--- src/rtl/add_sub_arb_pkg.sv ---
// ============================================================================
// add_sub_arb_pkg : shared types and constants for the add/sub arbiter slice
// Rev 1.0
// ============================================================================
`default_nettype none

package add_sub_arb_pkg;

    typedef enum logic {
        ST_EMPTY = 1'b0,
        ST_FULL  = 1'b1
    } arb_state_t;

    localparam logic CTRL_ADD = 1'b0;
    localparam logic CTRL_SUB = 1'b1;

    localparam int OP_COUNT_W = 16;

endpackage

`default_nettype wire

--- src/rtl/optimal_add_sub.sv ---
// ============================================================================
// optimal_add_sub : Kogge-Stone parallel-prefix adder/subtractor, {cout, sum}
// Rev 1.0
// ============================================================================
`default_nettype none

module optimal_add_sub
    import add_sub_arb_pkg::*;
#(
    parameter int DATA_WIDTH = 8
) (
    input  logic [DATA_WIDTH-1:0] op1,
    input  logic [DATA_WIDTH-1:0] op2,
    input  logic                  ctrl,
    output logic [DATA_WIDTH:0]   result
);

    localparam int LEVELS = (DATA_WIDTH > 1) ? $clog2(DATA_WIDTH) : 1;

    logic                                w_cin;
    logic [DATA_WIDTH-1:0]               w_b;
    logic [DATA_WIDTH-1:0]               w_p0;
    logic [LEVELS:0][DATA_WIDTH-1:0]     w_g;
    logic [LEVELS-1:0][DATA_WIDTH-1:0]   w_p;
    logic [DATA_WIDTH:0]                 w_carry;

    always_comb begin
        w_cin   = (ctrl == CTRL_SUB);
        w_b     = w_cin ? ~op2 : op2;
        w_p0    = op1 ^ w_b;
        w_g     = '0;
        w_p     = '0;
        w_carry = '0;

        // Carry-in folded into bit 0 generate so the prefix tree yields true carries.
        w_g[0]    = op1 & w_b;
        w_g[0][0] = w_g[0][0] | (w_p0[0] & w_cin);
        w_p[0]    = w_p0;

        for (int k = 1; k <= LEVELS; k++) begin
            for (int i = 0; i < DATA_WIDTH; i++) begin
                if (i >= (1 << (k - 1))) begin
                    w_g[k][i] = w_g[k-1][i] | (w_p[k-1][i] & w_g[k-1][i - (1 << (k - 1))]);
                    if (k < LEVELS) begin
                        w_p[k][i] = w_p[k-1][i] & w_p[k-1][i - (1 << (k - 1))];
                    end
                end else begin
                    w_g[k][i] = w_g[k-1][i];
                    if (k < LEVELS) begin
                        w_p[k][i] = w_p[k-1][i];
                    end
                end
            end
        end

        w_carry[0] = w_cin;
        for (int i = 1; i <= DATA_WIDTH; i++) begin
            w_carry[i] = w_g[LEVELS][i-1];
        end

        result = {w_carry[DATA_WIDTH], w_p0 ^ w_carry[DATA_WIDTH-1:0]};
    end

endmodule

`default_nettype wire

--- src/rtl/rr_arbiter.sv ---
// ============================================================================
// rr_arbiter : combinational round-robin grant starting the search at ptr
// Rev 1.0
// ============================================================================
`default_nettype none

module rr_arbiter #(
    parameter  int NUM_REQ = 4,
    localparam int ID_W    = $clog2(NUM_REQ)
) (
    input  logic [NUM_REQ-1:0] req,
    input  logic [ID_W-1:0]    ptr,
    output logic [NUM_REQ-1:0] gnt_oh,
    output logic [ID_W-1:0]    gnt_idx
);

    logic [NUM_REQ-1:0] w_mask;
    logic [NUM_REQ-1:0] w_sel;

    // Requests at or above ptr win first; otherwise wrap to the lowest index.
    always_comb begin
        w_mask = '0;
        for (int i = 0; i < NUM_REQ; i++) begin
            w_mask[i] = (ID_W'(i) >= ptr);
        end
        w_sel = (|(req & w_mask)) ? (req & w_mask) : req;
    end

    always_comb begin
        gnt_idx = '0;
        gnt_oh  = '0;
        for (int i = NUM_REQ - 1; i >= 0; i--) begin
            if (w_sel[i]) begin
                gnt_idx = ID_W'(i);
            end
        end
        if (|req) begin
            gnt_oh[gnt_idx] = 1'b1;
        end
    end

endmodule

`default_nettype wire

--- src/rtl/add_sub_arbiter.sv ---
// ============================================================================
// add_sub_arbiter : round-robin sharing of one add/sub datapath, 1-deep output
// Rev 1.0
// ============================================================================
`default_nettype none

module add_sub_arbiter
    import add_sub_arb_pkg::*;
#(
    parameter  int DATA_WIDTH = 8,
    parameter  int NUM_REQ    = 4,
    localparam int ID_W       = $clog2(NUM_REQ)
) (
    input  logic                          clk,
    input  logic                          rst_n,
    input  logic [NUM_REQ-1:0]            req_valid,
    output logic [NUM_REQ-1:0]            req_ready,
    input  logic [NUM_REQ*DATA_WIDTH-1:0] req_op1,
    input  logic [NUM_REQ*DATA_WIDTH-1:0] req_op2,
    input  logic [NUM_REQ-1:0]            req_ctrl,
    output logic                          rsp_valid,
    input  logic                          rsp_ready,
    output logic [DATA_WIDTH:0]           rsp_result,
    output logic [ID_W-1:0]               rsp_id,
    output logic                          rsp_ctrl,
    output logic [OP_COUNT_W-1:0]         op_count
);

    arb_state_t              r_state;
    arb_state_t              w_state_nxt;
    logic [ID_W-1:0]         r_rr_ptr;
    logic [ID_W-1:0]         w_gnt_idx;
    logic [NUM_REQ-1:0]      w_gnt_oh;
    logic                    w_can_accept;
    logic                    w_accept;
    logic [DATA_WIDTH-1:0]   w_op1;
    logic [DATA_WIDTH-1:0]   w_op2;
    logic                    w_ctrl;
    logic [DATA_WIDTH:0]     w_dp_result;
    logic [DATA_WIDTH:0]     r_result;
    logic [ID_W-1:0]         r_id;
    logic                    r_ctrl;
    logic [OP_COUNT_W-1:0]   r_op_count;

    rr_arbiter #(
        .NUM_REQ (NUM_REQ)
    ) u_rr_arbiter (
        .req     (req_valid),
        .ptr     (r_rr_ptr),
        .gnt_oh  (w_gnt_oh),
        .gnt_idx (w_gnt_idx)
    );

    assign w_can_accept = (r_state == ST_EMPTY) || rsp_ready;
    assign w_accept     = w_can_accept && (|req_valid);

    always_comb begin
        w_op1  = '0;
        w_op2  = '0;
        w_ctrl = CTRL_ADD;
        for (int i = 0; i < NUM_REQ; i++) begin
            if (w_gnt_idx == ID_W'(i)) begin
                w_op1  = req_op1[i*DATA_WIDTH +: DATA_WIDTH];
                w_op2  = req_op2[i*DATA_WIDTH +: DATA_WIDTH];
                w_ctrl = req_ctrl[i];
            end
        end
    end

    optimal_add_sub #(
        .DATA_WIDTH (DATA_WIDTH)
    ) u_datapath (
        .op1    (w_op1),
        .op2    (w_op2),
        .ctrl   (w_ctrl),
        .result (w_dp_result)
    );

    // State register
    always_ff @(posedge clk or negedge rst_n) begin
        if (!rst_n) begin
            r_state <= ST_EMPTY;
        end else begin
            r_state <= w_state_nxt;
        end
    end

    // Next-state logic: a fresh accept always refills, a drained slot empties
    always_comb begin
        w_state_nxt = r_state;
        case (r_state)
            ST_EMPTY: begin
                if (w_accept) begin
                    w_state_nxt = ST_FULL;
                end
            end
            ST_FULL: begin
                if (w_accept) begin
                    w_state_nxt = ST_FULL;
                end else if (rsp_ready) begin
                    w_state_nxt = ST_EMPTY;
                end
            end
            default: w_state_nxt = ST_EMPTY;
        endcase
    end

    // Output logic
    always_comb begin
        rsp_valid = (r_state == ST_FULL);
        req_ready = w_accept ? w_gnt_oh : '0;
    end

    always_ff @(posedge clk or negedge rst_n) begin
        if (!rst_n) begin
            r_rr_ptr <= '0;
            r_result <= '0;
            r_id     <= '0;
            r_ctrl   <= 1'b0;
        end else if (w_accept) begin
            r_rr_ptr <= (w_gnt_idx == ID_W'(NUM_REQ - 1)) ? '0 : w_gnt_idx + ID_W'(1);
            r_result <= w_dp_result;
            r_id     <= w_gnt_idx;
            r_ctrl   <= w_ctrl;
        end
    end

    always_ff @(posedge clk or negedge rst_n) begin
        if (!rst_n) begin
            r_op_count <= '0;
        end else if (rsp_valid && rsp_ready) begin
            r_op_count <= r_op_count + OP_COUNT_W'(1);
        end
    end

    assign rsp_result = r_result;
    assign rsp_id     = r_id;
    assign rsp_ctrl   = r_ctrl;
    assign op_count   = r_op_count;

endmodule

`default_nettype wire

--- config.mk ---
export PLATFORM = asap7
export DESIGN_NAME = add_sub_arbiter
export DESIGN_NICKNAME = d
export VERILOG_FILES = /design/src/rtl/add_sub_arb_pkg.sv /design/src/rtl/optimal_add_sub.sv /design/src/rtl/rr_arbiter.sv /design/src/rtl/add_sub_arbiter.sv
export SDC_FILE = /design/constraint.sdc
export NUM_CORES = 1
export LEC_CHECK = 0
export ABC_AREA = 1
export BUFFER_PORTS_ARGS = -buffer_cell BUFx2_ASAP7_75t_R
export CORE_MARGIN = 2.5
export CORE_UTILIZATION = 29
export CORNER = TC
export DETAILED_ROUTE_END_ITERATION = 8
export GPL_ROUTABILITY_DRIVEN = 1
export GPL_TIMING_DRIVEN = 0
export MAX_ROUTING_LAYER = M5
export PLACE_DENSITY_LB_ADDON = 0.1
export SYNTH_ARGS = -nofsm -noshare
export SYNTH_HDL_FRONTEND = slang
export SYNTH_SLANG_ARGS = --single-unit
--- constraint.sdc ---
# times in ps, capacitances in fF
create_clock -name clk -period 460 [get_ports clk]
set_clock_uncertainty 10 [all_clocks]
set_input_delay 0 -clock clk [delete_from_list [all_inputs] [get_ports clk]]
set_output_delay 0 -clock clk [all_outputs]
set_load 5 [all_outputs]
==> results.md, run 1 <==
- Slew Viols, Final: 0
- Max-Cap Viols: 0
- Antenna-violating nets left: 0
- DRT M2 WL: 416 um
- Via count: 3345
- Vias in the first global route: 3256
- Gr ovfl total: 0
- XOR/XNOR Fraction of Synth Area: 11.9%
- N_diodes: 0
- Setup ws final: -26.2 ps
- Horiz. Die Dim: 17.1 um
- Pwr/cell area: between 10000 and 15000 nW/um^2
- Core area: 139 um^2
- DIE HEIGHT: 17.1 um
- Final Setup Violations: 7
- Endpoints failing hold: 0
- H-tree depth: 2
- Most used cell, CP: OAI21x1
- CP max FO: 4
- Share of cells above drive strength 1: around 45%
- WP buf/inv: 6
- Worst slew pin tran: about 130 ps
- Synth top area cells: DFFASRHQNx1 28%, NAND2x1 16%, XOR2x2 9.1%, INVx1 6.9%, NOR2x1 5.8%
- Leak pwr: roughly 46 nW
- Top-area cell type share of the netlist area: between 20% and 30%
- Most common flop cell mapped by yosys: DFFASRHQNx1
- Setup crit start kind: flip-flop
- Seq pwr share: 18.6%
- Post-synthesis sequential area ratio: 27.9%
- Sw Ratio: 45.3%
- HP Class: input port to async pin
- Most frequent cell after synthesis: NAND2x1
- Asr flop ratio synth: 100%
- Worst VDD drop: about 2.8 mV
- # fillers: 818
- First-pass GRT wire length: approximately 1700 um
- Clk buf depth: 2
- Placed Cells: 568
- Fin cells: around 630
- Avg WL per Cell: 1.85 um
- RD Place Congestion: 0.585
- Status: finished, violations left
- Sequential cell area: 11.8 um^2
- Relative slew slack: 58.6%
- Fmax: 2060 MHz
- # port buffers: 107
- Adder-Cell Fraction of Synth Area: 0.796%
- Largest family of logic cells by synthesized area: simple AND/OR/NAND/NOR gates
- P_int: 0.358 mW
- Ports: 108
- RSZ-0062 raised after global routing: yes
- Core Rows: 43
- Clock group share of total power: 9.5%
- Crit-path slowest cell: DFFASRHQNx1
- DRC Markers: 0
- Top cell type by total area after synthesis: DFFASRHQNx1
- Final worst path period share: 106%
- Largest net degree at the start of global routing: 32
- Cell variety after synth: 31
- Post-Route WL: 1170 um
- Clock slew at reported path FFs: 20 ps
- Gate power share: 71.9%
- Layout Nets: between 600 and 700
- Clock Latency Late Sink: 54 ps
- Final Util: 43.7%
- Total clock sinks: 31
- Setup crit end kind: flip-flop
- Die area: 291 um^2
- WS Path Type: flip-flop to flip-flop
- Crit path DAT: 512 ps
- CTS root buf: BUFx4
- Mapped Area: 42.1 um^2
- Post-synth top cells: 77 x NAND2x1, 66 x INVx1, 31 x DFFASRHQNx1
- Compound-Gate Fraction of Synth Area: 18.1%
- #FFs+latches synth: 31
- Largest delay share family, worst path: buffers and inverters
- Synth Area per Inst: about 0.12 um^2
- Starting Density: roughly 30%
- Crit path cell chain: BUFx3 > AOI21x1 > NAND2x1 > OAI21x1 > BUFx6f > NOR3x2 > BUFx3 > BUFx3 > AOI22x1 > NAND2x2 > XOR2x2 > INVx2 > FAx1 > INVx1 > OAI21x1 > OAI21x1 > AOI21x1 > XOR2x2 > OAI21x1
- M4 wire len: 179 um
- Initial detailed-routing violation count: 12
- DRT Pass-1 Iters: 3
- Area growth, synth to finish: 44.3%
- TritonCTS clock tree: done
- CP max stage delay: roughly 73 ps
- Global-route usage over all layers: 6.34%
- Routed vias/inst: roughly 5.3
- Failing checks: setup timing
- Multi-input gate area: 27.9 um^2
- Post-Syn Instances: 345
- CTS Buf Count: 5
- Final min period: 486 ps
- Tot Pwr: roughly 0.65 mW
- Worst EP required: about 490 ps
- Simple-Gate Fraction of Synth Area: approximately a third
- Routed wl M3: between 400 and 500 um
- Sw power: 0.297 mW
- Post-DP HPWL: between 900 and 1000 um
- Syn. warnings: 1
==> power by group through the flow <==
stage	clock network [mW]	registers [mW]	logic (mW)
after floorplan	0	0.123	0.349
after global placement	0	0.125	0.419
after detailed placement	0	0.125	0.421
after CTS	0.0637	0.122	0.465
after global routing	0.0660	0.123	0.496
final	0.0620	0.122	0.471
==> logic make-up after synthesis <==
| kind of cell | Yosys count |
|---|---|
| simple gates | 143 |
| buf+inv | 73 |
| compound gates | 64 |
| xor+xnor | 31 |
| flops | 31 |
| fa+ha+maj | 2 |
| other cells | 1 |
==> layout make-up <==
class / count / share of cell area, %
Inverter: 66 / 4.89
Buffer: 7 / 1.32
Timing Repair Buffer: 160 / 20.7
Clock buffer: 8 / 1.53
Sequential cell: 31 / 19.3
Multi-Input combinational cell: 240 / 45.9
Tap cell: 86 / 4.12
Tie cell: 31 / 2.23
==> worst min-delay path, stage by stage <==
cell and delay, ps:
BUFx2 13, BUFx2 15, BUFx2 15, BUFx2 61
==> flip-flops by register name, summed over array words and instances (netlist names) <==
register    count
rsp_valid       1
rsp_id          2
rsp_result      9
r_rr_ptr        2
rsp_ctrl        1
op_count       16
==> what timing repair did <==
action | CTS | global route
pin swaps | 30 | 17
resized for setup | 7 | 5
setup buffers | 37 | 9
hold buffers | 7 | 0
setup endpoints to repair | 8 | 9
endpoints found under the hold margin | 34 | 0
==> placed cells by master (no fill, tap or decap), drive strengths merged <==
cell type,Yosys,routed
BUF,7,175
NAND2,80,80
INV,66,66
NOR2,32,32
DFFASRHQN,31,31
TIEHI,1,31
XOR2,28,28
OAI21,21,21
AOI21,18,18
AND2,12,12
AO21,10,10
NAND3,6,6
AND3,5,5
AOI22,4,4
AOI221,4,4
NOR3,4,4
OA21,3,3
AO32,3,3
XNOR2,3,3
OR3,2,2
AND4,2,2
OAI22,1,1
MAJ,1,1
FA,1,1
==> per-layer routing <==
metal  vias to the layer above  GRT usage (%)  part of all wire (%)
M5                           0           1.94                   6.1
M3                         153           9.09                    43
M1                        1417              -                     -
M4                          50           3.82                    15
M2                        1725           9.13                    36
M6                           0              -                     0
M7                           -              -                     0
==> worst paths after layout <==
path | to | start | slack, ps | cells after the start
min | op_count[14] | rst_n | 3 | 4
max reg2reg | rsp_result[6] | r_rr_ptr[1] | -26 | 19
max in group asynchronous | op_count[0] | rst_n | 407 | 4
min reg2reg | r_rr_ptr[0] | r_rr_ptr[0] | 56 | 1
max | rsp_result[6] | r_rr_ptr[1] | -26 | 19
min in group clk | r_rr_ptr[0] | req_valid[3] | 5 | 5
==> per-stage QoR <==
step	cell area (um^2)	hold slack, ps	setup TNS, ps	setup WS [ps]
3_5_place_dp	54.7	5.32	-551	-103
5_1_grt	60.8	3.73	-214	-45.8
3_3_place_gp	54.7	4.99	-558	-105
6_report	60.8	2.83	-80.6	-26.2
2_1_floorplan	44.4	-31.2	-249	-64.3
4_1_cts	59.7	2.90	-104	-30.0
Note: power is estimated with default switching activity, not from simulation.
==> run 2, diff against run 1 <==
--- a/config.mk
+++ b/config.mk
@@ -17,4 +17,6 @@
 export PLACE_DENSITY_LB_ADDON = 0.1
 export SYNTH_ARGS = -nofsm -noshare
 export SYNTH_HDL_FRONTEND = slang
+export SYNTH_HIERARCHICAL = 1
+export SYNTH_MINIMUM_KEEP_SIZE = 0
 export SYNTH_SLANG_ARGS = --single-unit
==> constraint.sdc (replaced) <==
# times in ps, capacitances in fF
create_clock -name clk -period 505 [get_ports clk]
set_clock_uncertainty 10 [all_clocks]
set_input_delay 0 -clock clk [delete_from_list [all_inputs] [get_ports clk]]
set_output_delay 0 -clock clk [all_outputs]
set_load 5 [all_outputs]
==> run 2 against run 1 <==
Clock power is 4.4% lower. The run still ends with setup timing unresolved. Core utilization decreased by 2.4 points. Largest power group unchanged. Non-clock buffer count is 5 lower. First-iteration DRC count up 33%. Critical path type unchanged.
==> results.md, run 2 <==
- Cell variety after synth: 33 (+6.5%)
- #FFs+latches synth: 31 (unchanged)
- Max-Cap Viols: 0 (unchanged)
- Die area: 308 um^2 (+5.8%)
- DRC Markers: 0 (unchanged)
- Clock group share of total power: 7.6% (-1.9 points)
- P_int: 0.402 mW (+12%)
- Post-Syn Instances: 371 (+7.5%)
- TritonCTS clock tree: done
- GR peak layer: M2
- Post-DP HPWL: 1020 um (+2.8%)
- DRT Pass-1 Iters: 3 (unchanged)
- Vias in the first global route: 3451 (+6.0%)
- Seq pwr share: 15.9% (-2.7 points)
- DIE HEIGHT: 17.5 um (+2.9%)
- RSZ-0062 raised after global routing: yes
- Avg WL per Cell: 1.78 um (-4.0%)
- First-pass GRT wire length: 1820 um (+4.3%)
- Clock Latency Late Sink: 55 ps (about the same)
- Placed cell area: 57.4 um^2 (+5.0%)
- Setup ws final: -11.0 ps (+15.1 ps)
- N_diodes: 0 (unchanged)
- Clock slew at reported path FFs: 21 ps (+2 ps)
- WP buf/inv: 6 (unchanged)
- Fmax: 1940 MHz (-5.8%)
- Simple-Gate Fraction of Synth Area: 26.6% (-6.2 points)
- Routed vias/inst: 5.33 (+0.19%)
- HP Class: input port to async pin
- CP max stage delay: 64 ps (-9 ps)
- Syn. warnings: 34 (+33)
- Antenna-violating nets left: 0 (unchanged)
- Crit path cell chain: INVx2 > INVx3 > OAI21x1 > NAND2x1 > AO21x1 > AOI21x1 > INVx3 > NAND2x2 > OA21x2 > AOI22x1 > INVx1 > NOR2x1 > AO21x1 > INVx1 > FAx1 > INVx1 > AND3x4 > OAI21x1 > NAND2x2 > NAND2x1 > OAI21x1
- Global-route usage over all layers: 6.04% (-0.30 points)
- CP max FO: 6 (+2)
- Initial detailed-routing violation count: 16 (+4)
- Final min period: 516 ps (+29.9 ps)
- Crit-path slowest cell: DFFASRHQNx1
- Synth top area cells: DFFASRHQNx1 26%, AOI22x1 9.6%, INVx1 8.2%, XOR2x2 6.7%, NAND2x1 6.5%
- Top cell type by total area after synthesis: DFFASRHQNx1
- Adder-Cell Fraction of Synth Area: 0.448% (-0.35 points)
- Layout Nets: 637 (+3.1%)
- CTS root buf: BUFx4
- Pwr/cell area: 12500 nW/um^2 (+16%)
- Top-area cell type share of the netlist area: 25.8% (-2.1 points)
- GRT M4 Usage: 4.14% (+0.32 points)
- Setup crit end kind: flip-flop
- Max reg flops: 16 (unchanged)
- Mapped Area: 45.6 um^2 (+8.2%)
- XOR/XNOR Fraction of Synth Area: 10.8% (-1.1 points)
- Relative slew slack: 55.3% (-3.3 points)
- Area growth, synth to finish: 37.2%
- Asr flop ratio synth: 100% (unchanged)
- Sw power: 0.379 mW (+28%)
- M3 global-route usage: 7.50% (-1.6 points)
- Post-synth top cells: 85 x INVx1, 34 x NAND2x1, 32 x NOR2x1
- Final worst path period share: 102% (-3.5 points)
- Via count: 3474 (+3.9%)
- Largest delay share family, worst path: compound AO/OA/AOI/OAI gates
- H-tree depth: 2 (unchanged)
- Ports: 108 (unchanged)
- Leak pwr: 46.2 nW (+0.33%)
- Synth Area per Inst: 0.123 um^2 (+0.65%)
- Slew Viols, Final: 0 (unchanged)
- Tot Pwr: 0.781 mW (+19%)
- Largest net degree at the start of global routing: 32 (unchanged)
- Fin area: 62.6 um^2 (+2.9%)
- Final Setup Violations: 5 (-2)
- Most common flop cell mapped by yosys: DFFASRHQNx1
- CTS Buf Count: 5 (unchanged)
- # port buffers: 107 (unchanged)
- Largest family of logic cells by synthesized area: simple AND/OR/NAND/NOR gates
- Post-Route WL: 1160 um (-0.51%)
- M2 usage in global routing: 9.57% (+0.45 points)
- R2R Setup Slk: -11 ps (+15 ps)
- WS Path Type: flip-flop to flip-flop
- Compound-Gate Fraction of Synth Area: 24.8% (+6.7 points)
- Core area: 152 um^2 (+8.9%)
- Share of cells above drive strength 1: 44.0% (-1.4 points)
- Sw Ratio: 48.5% (+3.2 points)
- Crit path DAT: 542 ps (+30 ps)
- Starting Density: 30.1% (-0.18 points)
- Reg2Reg Depth: 21 (+2)
- Worst VDD drop: 2.36 mV (-17%)
- Setup crit start kind: flip-flop
- Most common cell after layout, fill and taps aside: BUFx2
- Most frequent cell after synthesis: INVx1
- Worst EP required: 531 ps (+45 ps)
- Gate power share: 76.5% (+4.6 points)
- RD Place Congestion: 0.556 (-5.1%)
- Horiz. Die Dim: 17.5 um (+2.9%)
- Worst slew pin tran: 143 ps (+10.4 ps)
- Setup TNS: -32.3 ps (+48.3 ps)
- Gr ovfl total: 0 (unchanged)
- DP Worst Slack: -62.2 ps (+40.9 ps)
- Status: finished, violations left
- Commonest non-fill, non-tap cells in the layout: 120 x BUFx2, 81 x INVx1, 34 x BUFx3, 32 x NAND2x1
- Total clock sinks: 31 (unchanged)
- Post-synthesis sequential area ratio: 25.8% (-2.1 points)
- Core Rows: 45 (+4.7%)
- Clk buf depth: 2 (unchanged)
- Failing checks: setup timing
- Worst path depth: 21 (+2)
- Endpoints failing hold: 0 (unchanged)
-- run 2: changes by cell type after synthesis, moves of 4 or more --
cell	before	now
AOI221x1	4	0
AND2x2	12	5
NAND2x1	77	34
NOR2x1	28	32
XOR2x2	24	19
NOR2x2	4	8
INVx1	66	85
BUFx6f	1	5
AOI22x1	4	30
AO21x1	10	5
INVx2	0	4
OA21x2	3	18
-- run 2: layout make-up --
type,count,area (um^2)
Inverter,92,4.29
Buffer,9,1.12
Clock inverter,1,0.0729
Timing Repair Buffer,153,11.7
Multi-Input combinational cell,238,28.8
Sequential cell,31,11.8
Fill cell,856,89.0
Tap cell,90,2.62
Tie cell,31,1.36
Clock buffer,7,0.889
-- run 2: what timing repair did --
item / in CTS / in global routing
hold buffers: 12 / 0
endpoints found under the hold margin: 38 / 0
gates resized for setup: 9 / 3
setup endpoints to repair: 8 / 7
setup buffers: 28 / 7
pin swaps: 30 / 16
-- run 2: tightest hold or removal path, cell delays in order --
cell and delay, ps:
BUFx2 13, BUFx2 15, BUFx2 16, BUFx2 60
-- run 2: path summary, 6_finish.rpt --
kind	startpoint	end
max	r_rr_ptr[1]	rsp_result[6]
min in group clk	req_op2[8]	rsp_result[0]
min reg2reg	rsp_result[4]	rsp_result[4]
max reg2reg	r_rr_ptr[1]	rsp_result[6]
min	rst_n	rsp_result[5]
max in group asynchronous	rst_n	rsp_id[1]
-- run 2: power by group through the flow --
| stage | combinational (mW) | sequential (mW) | clock [mW] |
|---|---|---|---|
| floorplan | 0.475 | 0.123 | 0 |
| global placement | 0.548 | 0.126 | 0 |
| detailed placement | 0.550 | 0.127 | 0 |
| CTS | 0.599 | 0.125 | 0.0612 |
| global route | 0.633 | 0.126 | 0.0633 |
| finish | 0.598 | 0.124 | 0.0593 |
-- run 2: cells by family after synthesis --
logic type               after synthesis
buffers and inverters                101
AND/OR/NAND/NOR                      114
other                                  1
XOR/XNOR                              30
flip-flops                            31
adder cells (fa/ha/maj)                1
AO/OA/AOI/OAI                         93
-- run 2: metrics by stage --
step / std cells / utilization (%) / hold WS (ps)
global placement: 598 / 37.9 / 19.7
floorplan: 401 / - / -31.2
CTS: 646 / 40.9 / 1.32
finish: 652 / 41.3 / 1.35
detailed placement: 598 / 37.9 / 20.1
global route: 652 / 41.3 / 4.79
-- run 2: routing by layer --
layer  vias to the layer above  wire length, um
M1                        1497                -
M7                           -                0
M6                           0                0
M4                          51              194
M2                        1771              437
M3                         155              453
M5                           0               74
==> run 3, diff against run 2 <==
--- a/config.mk
+++ b/config.mk
@@ -7,6 +7,7 @@
 export LEC_CHECK = 0
 export ABC_AREA = 1
 export BUFFER_PORTS_ARGS = -buffer_cell BUFx2_ASAP7_75t_R
+export CORE_ASPECT_RATIO = 0.5
 export CORE_MARGIN = 2.5
 export CORE_UTILIZATION = 29
 export CORNER = TC
==> run 3 against run 2 <==
Clock power shrank 7.9%. Critical path type unchanged. Core utilization shrank 1.2 points. Global-route usage shrank 0.11 points. Highest routed layer unchanged. The flow still finishes with violations (setup timing). Worst hold slack gained 0.66 ps. Critical path depth is the same. Routed wire length grew 1.0%.
==> results.md, run 3 (synthesized netlist as in run 2, its figures left out) <==
- Most common cell after layout, fill and taps aside: BUFx2
- DP Worst Slack: -67.2 ps (-5.01 ps)
- Initial detailed-routing violation count: 53 (+37)
- Final Setup Violations: 6 (+1)
- CP max FO: 8 (+2)
- WS Path Type: flip-flop to flip-flop
- Worst EP required: 531 ps (about the same)
- # port buffers: 107 (unchanged)
- Layout Nets: 630 (-1.1%)
- First-pass GRT wire length: 1850 um (+1.6%)
- Fin cells: 619 (-5.1%)
- Final worst path period share: 103% (+0.59 points)
- Antenna-violating nets left: 0 (unchanged)
- CTS Buf Count: 5 (unchanged)
- Routed vias/inst: 5.65 (+6.1%)
- Failing checks: setup timing
- Horiz. Die Dim: 22.7 um (+30%)
- DIE HEIGHT: 13.9 um (-21%)
- Vias in the first global route: 3454 (+0.087%)
- Clk buf depth: 2 (unchanged)
- Gate power share: 77.1% (+0.6 points)
- TritonCTS clock tree: done
- Starting Density: 29.9% (-0.20 points)
- Share of cells above drive strength 1: 43.4% (-0.53 points)
- Total clock sinks: 31 (unchanged)
- Worst VDD drop: 2.24 mV (-5.0%)
- Seq pwr share: 15.9% (about the same)
- Sw power: 0.382 mW (+0.65%)
- Worst slew pin tran: 145 ps (+1.74 ps)
- HP Class: input port to async pin
- Post-DP HPWL: 1010 um (-0.21%)
- N_diodes: 0 (unchanged)
- P_int: 0.397 mW (-1.2%)
- Crit path DAT: 545 ps (+3 ps)
- R2r endpoint: rsp_result[8]
- Setup crit start kind: flip-flop
- Via count: 3500 (+0.75%)
- H-tree depth: 2 (unchanged)
- Max-Cap Viols: 0 (unchanged)
- Die area: 315 um^2 (+2.5%)
- Reg2Reg Depth: 21 (unchanged)
- Ports: 108 (unchanged)
- Leak pwr: 45.3 nW (-2.0%)
- Pwr/cell area: 12700 nW/um^2 (+1.9%)
- Sw Ratio: 49.0% (+0.47 points)
- Max reg flops: 16 (unchanged)
- Core Rows: 32 (-29%)
- Status: finished, violations left
- Gr ovfl total: 0 (unchanged)
- RR Startpoint: r_rr_ptr[1]
- Setup ws final: -14.0 ps (-2.99 ps)
- DRT Pass-1 Iters: 4 (+1)
- Slew Viols, Final: 0 (unchanged)
- Global-route usage over all layers: 5.92% (-0.11 points)
- Commonest non-fill, non-tap cells in the layout: 122 x BUFx2, 81 x INVx1, 32 x NAND2x1, 31 x DFFASRHQNx1, 31 x TIEHIx1
- R2R Setup Slk: -14 ps (-3 ps)
- Fmax: 1930 MHz (-0.58%)
- Final min period: 519 ps (+2.99 ps)
- Final Util: 40.1% (-1.2 points)
- Clock Latency Late Sink: 54 ps (about the same)
- Clock slew at reported path FFs: 20 ps (about the same)
- Relative slew slack: 54.8% (-0.54 points)
- Core area: 153 um^2 (+0.66%)
- Avg WL per Cell: 1.89 um (+6.4%)
- Endpoints failing hold: 0 (unchanged)
- Placed Cells: 572 (-4.3%)
- RD Place Congestion: 0.575 (+3.5%)
- Clock group share of total power: 7.0% (-0.6 points)
- CTS root buf: BUFx4
- Setup crit end kind: flip-flop
- Largest net degree at the start of global routing: 32 (unchanged)
- Area growth, synth to finish: 34.2%
- DRC Markers: 0 (unchanged)
- Post-Route WL: 1170 um (+1.0%)
- RSZ-0062 raised after global routing: yes
## run 3: metal layers
metal	wire (um)	global-route usage, %
M2	434	9.08
M3	498	8.24
M4	173	3.63
M5	66	1.49
M6	0	-
M7	0	-
## run 3: what timing repair did
item,4_1_cts,5_1_grt
hold endpoints to repair,37,0
setup endpoints to repair,8,7
gates resized for setup,7,3
setup buffers,21,7
pin swaps,20,16
hold buffers,11,0
## run 3: critical path: stages (launching register included)
cell         delay [ps]
DFFASRHQNx1          60
INVx2                13
INVx3                12
OAI21x1              16
NAND2x1              22
AOI21x1              27
AOI21x1              37
BUFx3                31
NOR2x2               13
NAND2x1              15
NAND2x1              12
OAI21x1              16
INVx1                13
BUFx6f               23
XOR2x2               44
FAx1                 22
INVx1                29
AND3x4               35
OAI21x1              14
NAND2x2              13
NAND2x1              11
OAI21x1               9
## run 3: layout make-up
cell class / count / area [um^2]
repair buffers: 146 / 11.2
well taps: 64 / 1.87
clock buffers: 8 / 0.860
flip-flops and latches: 31 / 11.8
plain buffers: 9 / 1.08
multi-input cells: 238 / 28.9
fillers: 840 / 91.3
tie cells: 31 / 1.36
inverters: 92 / 4.26
## run 3: how the worst max path moves through the flow
stage	to	startpoint	depth (start not counted)	slack (ps)
floorplan	rsp_result[6]	r_rr_ptr[1]	19	-25
global placement	rsp_result[8]	r_rr_ptr[1]	21	-65
detailed placement	rsp_result[6]	r_rr_ptr[1]	21	-67
CTS	rsp_result[6]	r_rr_ptr[1]	21	-13
global route	rsp_result[8]	r_rr_ptr[1]	21	-40
finish	rsp_result[8]	r_rr_ptr[1]	21	-14
## run 3: power by group through the flow
stage	registers [mW]	logic [mW]	clock network, mW
after floorplan	0.123	0.475	0
after global placement	0.126	0.552	0
after detailed placement	0.126	0.553	0
after CTS	0.124	0.598	0.0563
after global routing	0.126	0.636	0.0587
final	0.124	0.601	0.0546
## run 3: per-stage QoR
| step | hold WS, ps | setup TNS (ps) | power [mW] | cell area [um^2] |
|---|---|---|---|---|
| after floorplan | -31.2 | -98.8 | 0.599 | 47.0 |
| after global placement | 20.4 | -368 | 0.678 | 56.6 |
| after detailed placement | 20.2 | -387 | 0.680 | 56.6 |
| after CTS | 4.37 | -52.7 | 0.779 | 60.4 |
| after global routing | 3.71 | -217 | 0.820 | 61.2 |
| final | 2.01 | -51.6 | 0.779 | 61.2 |
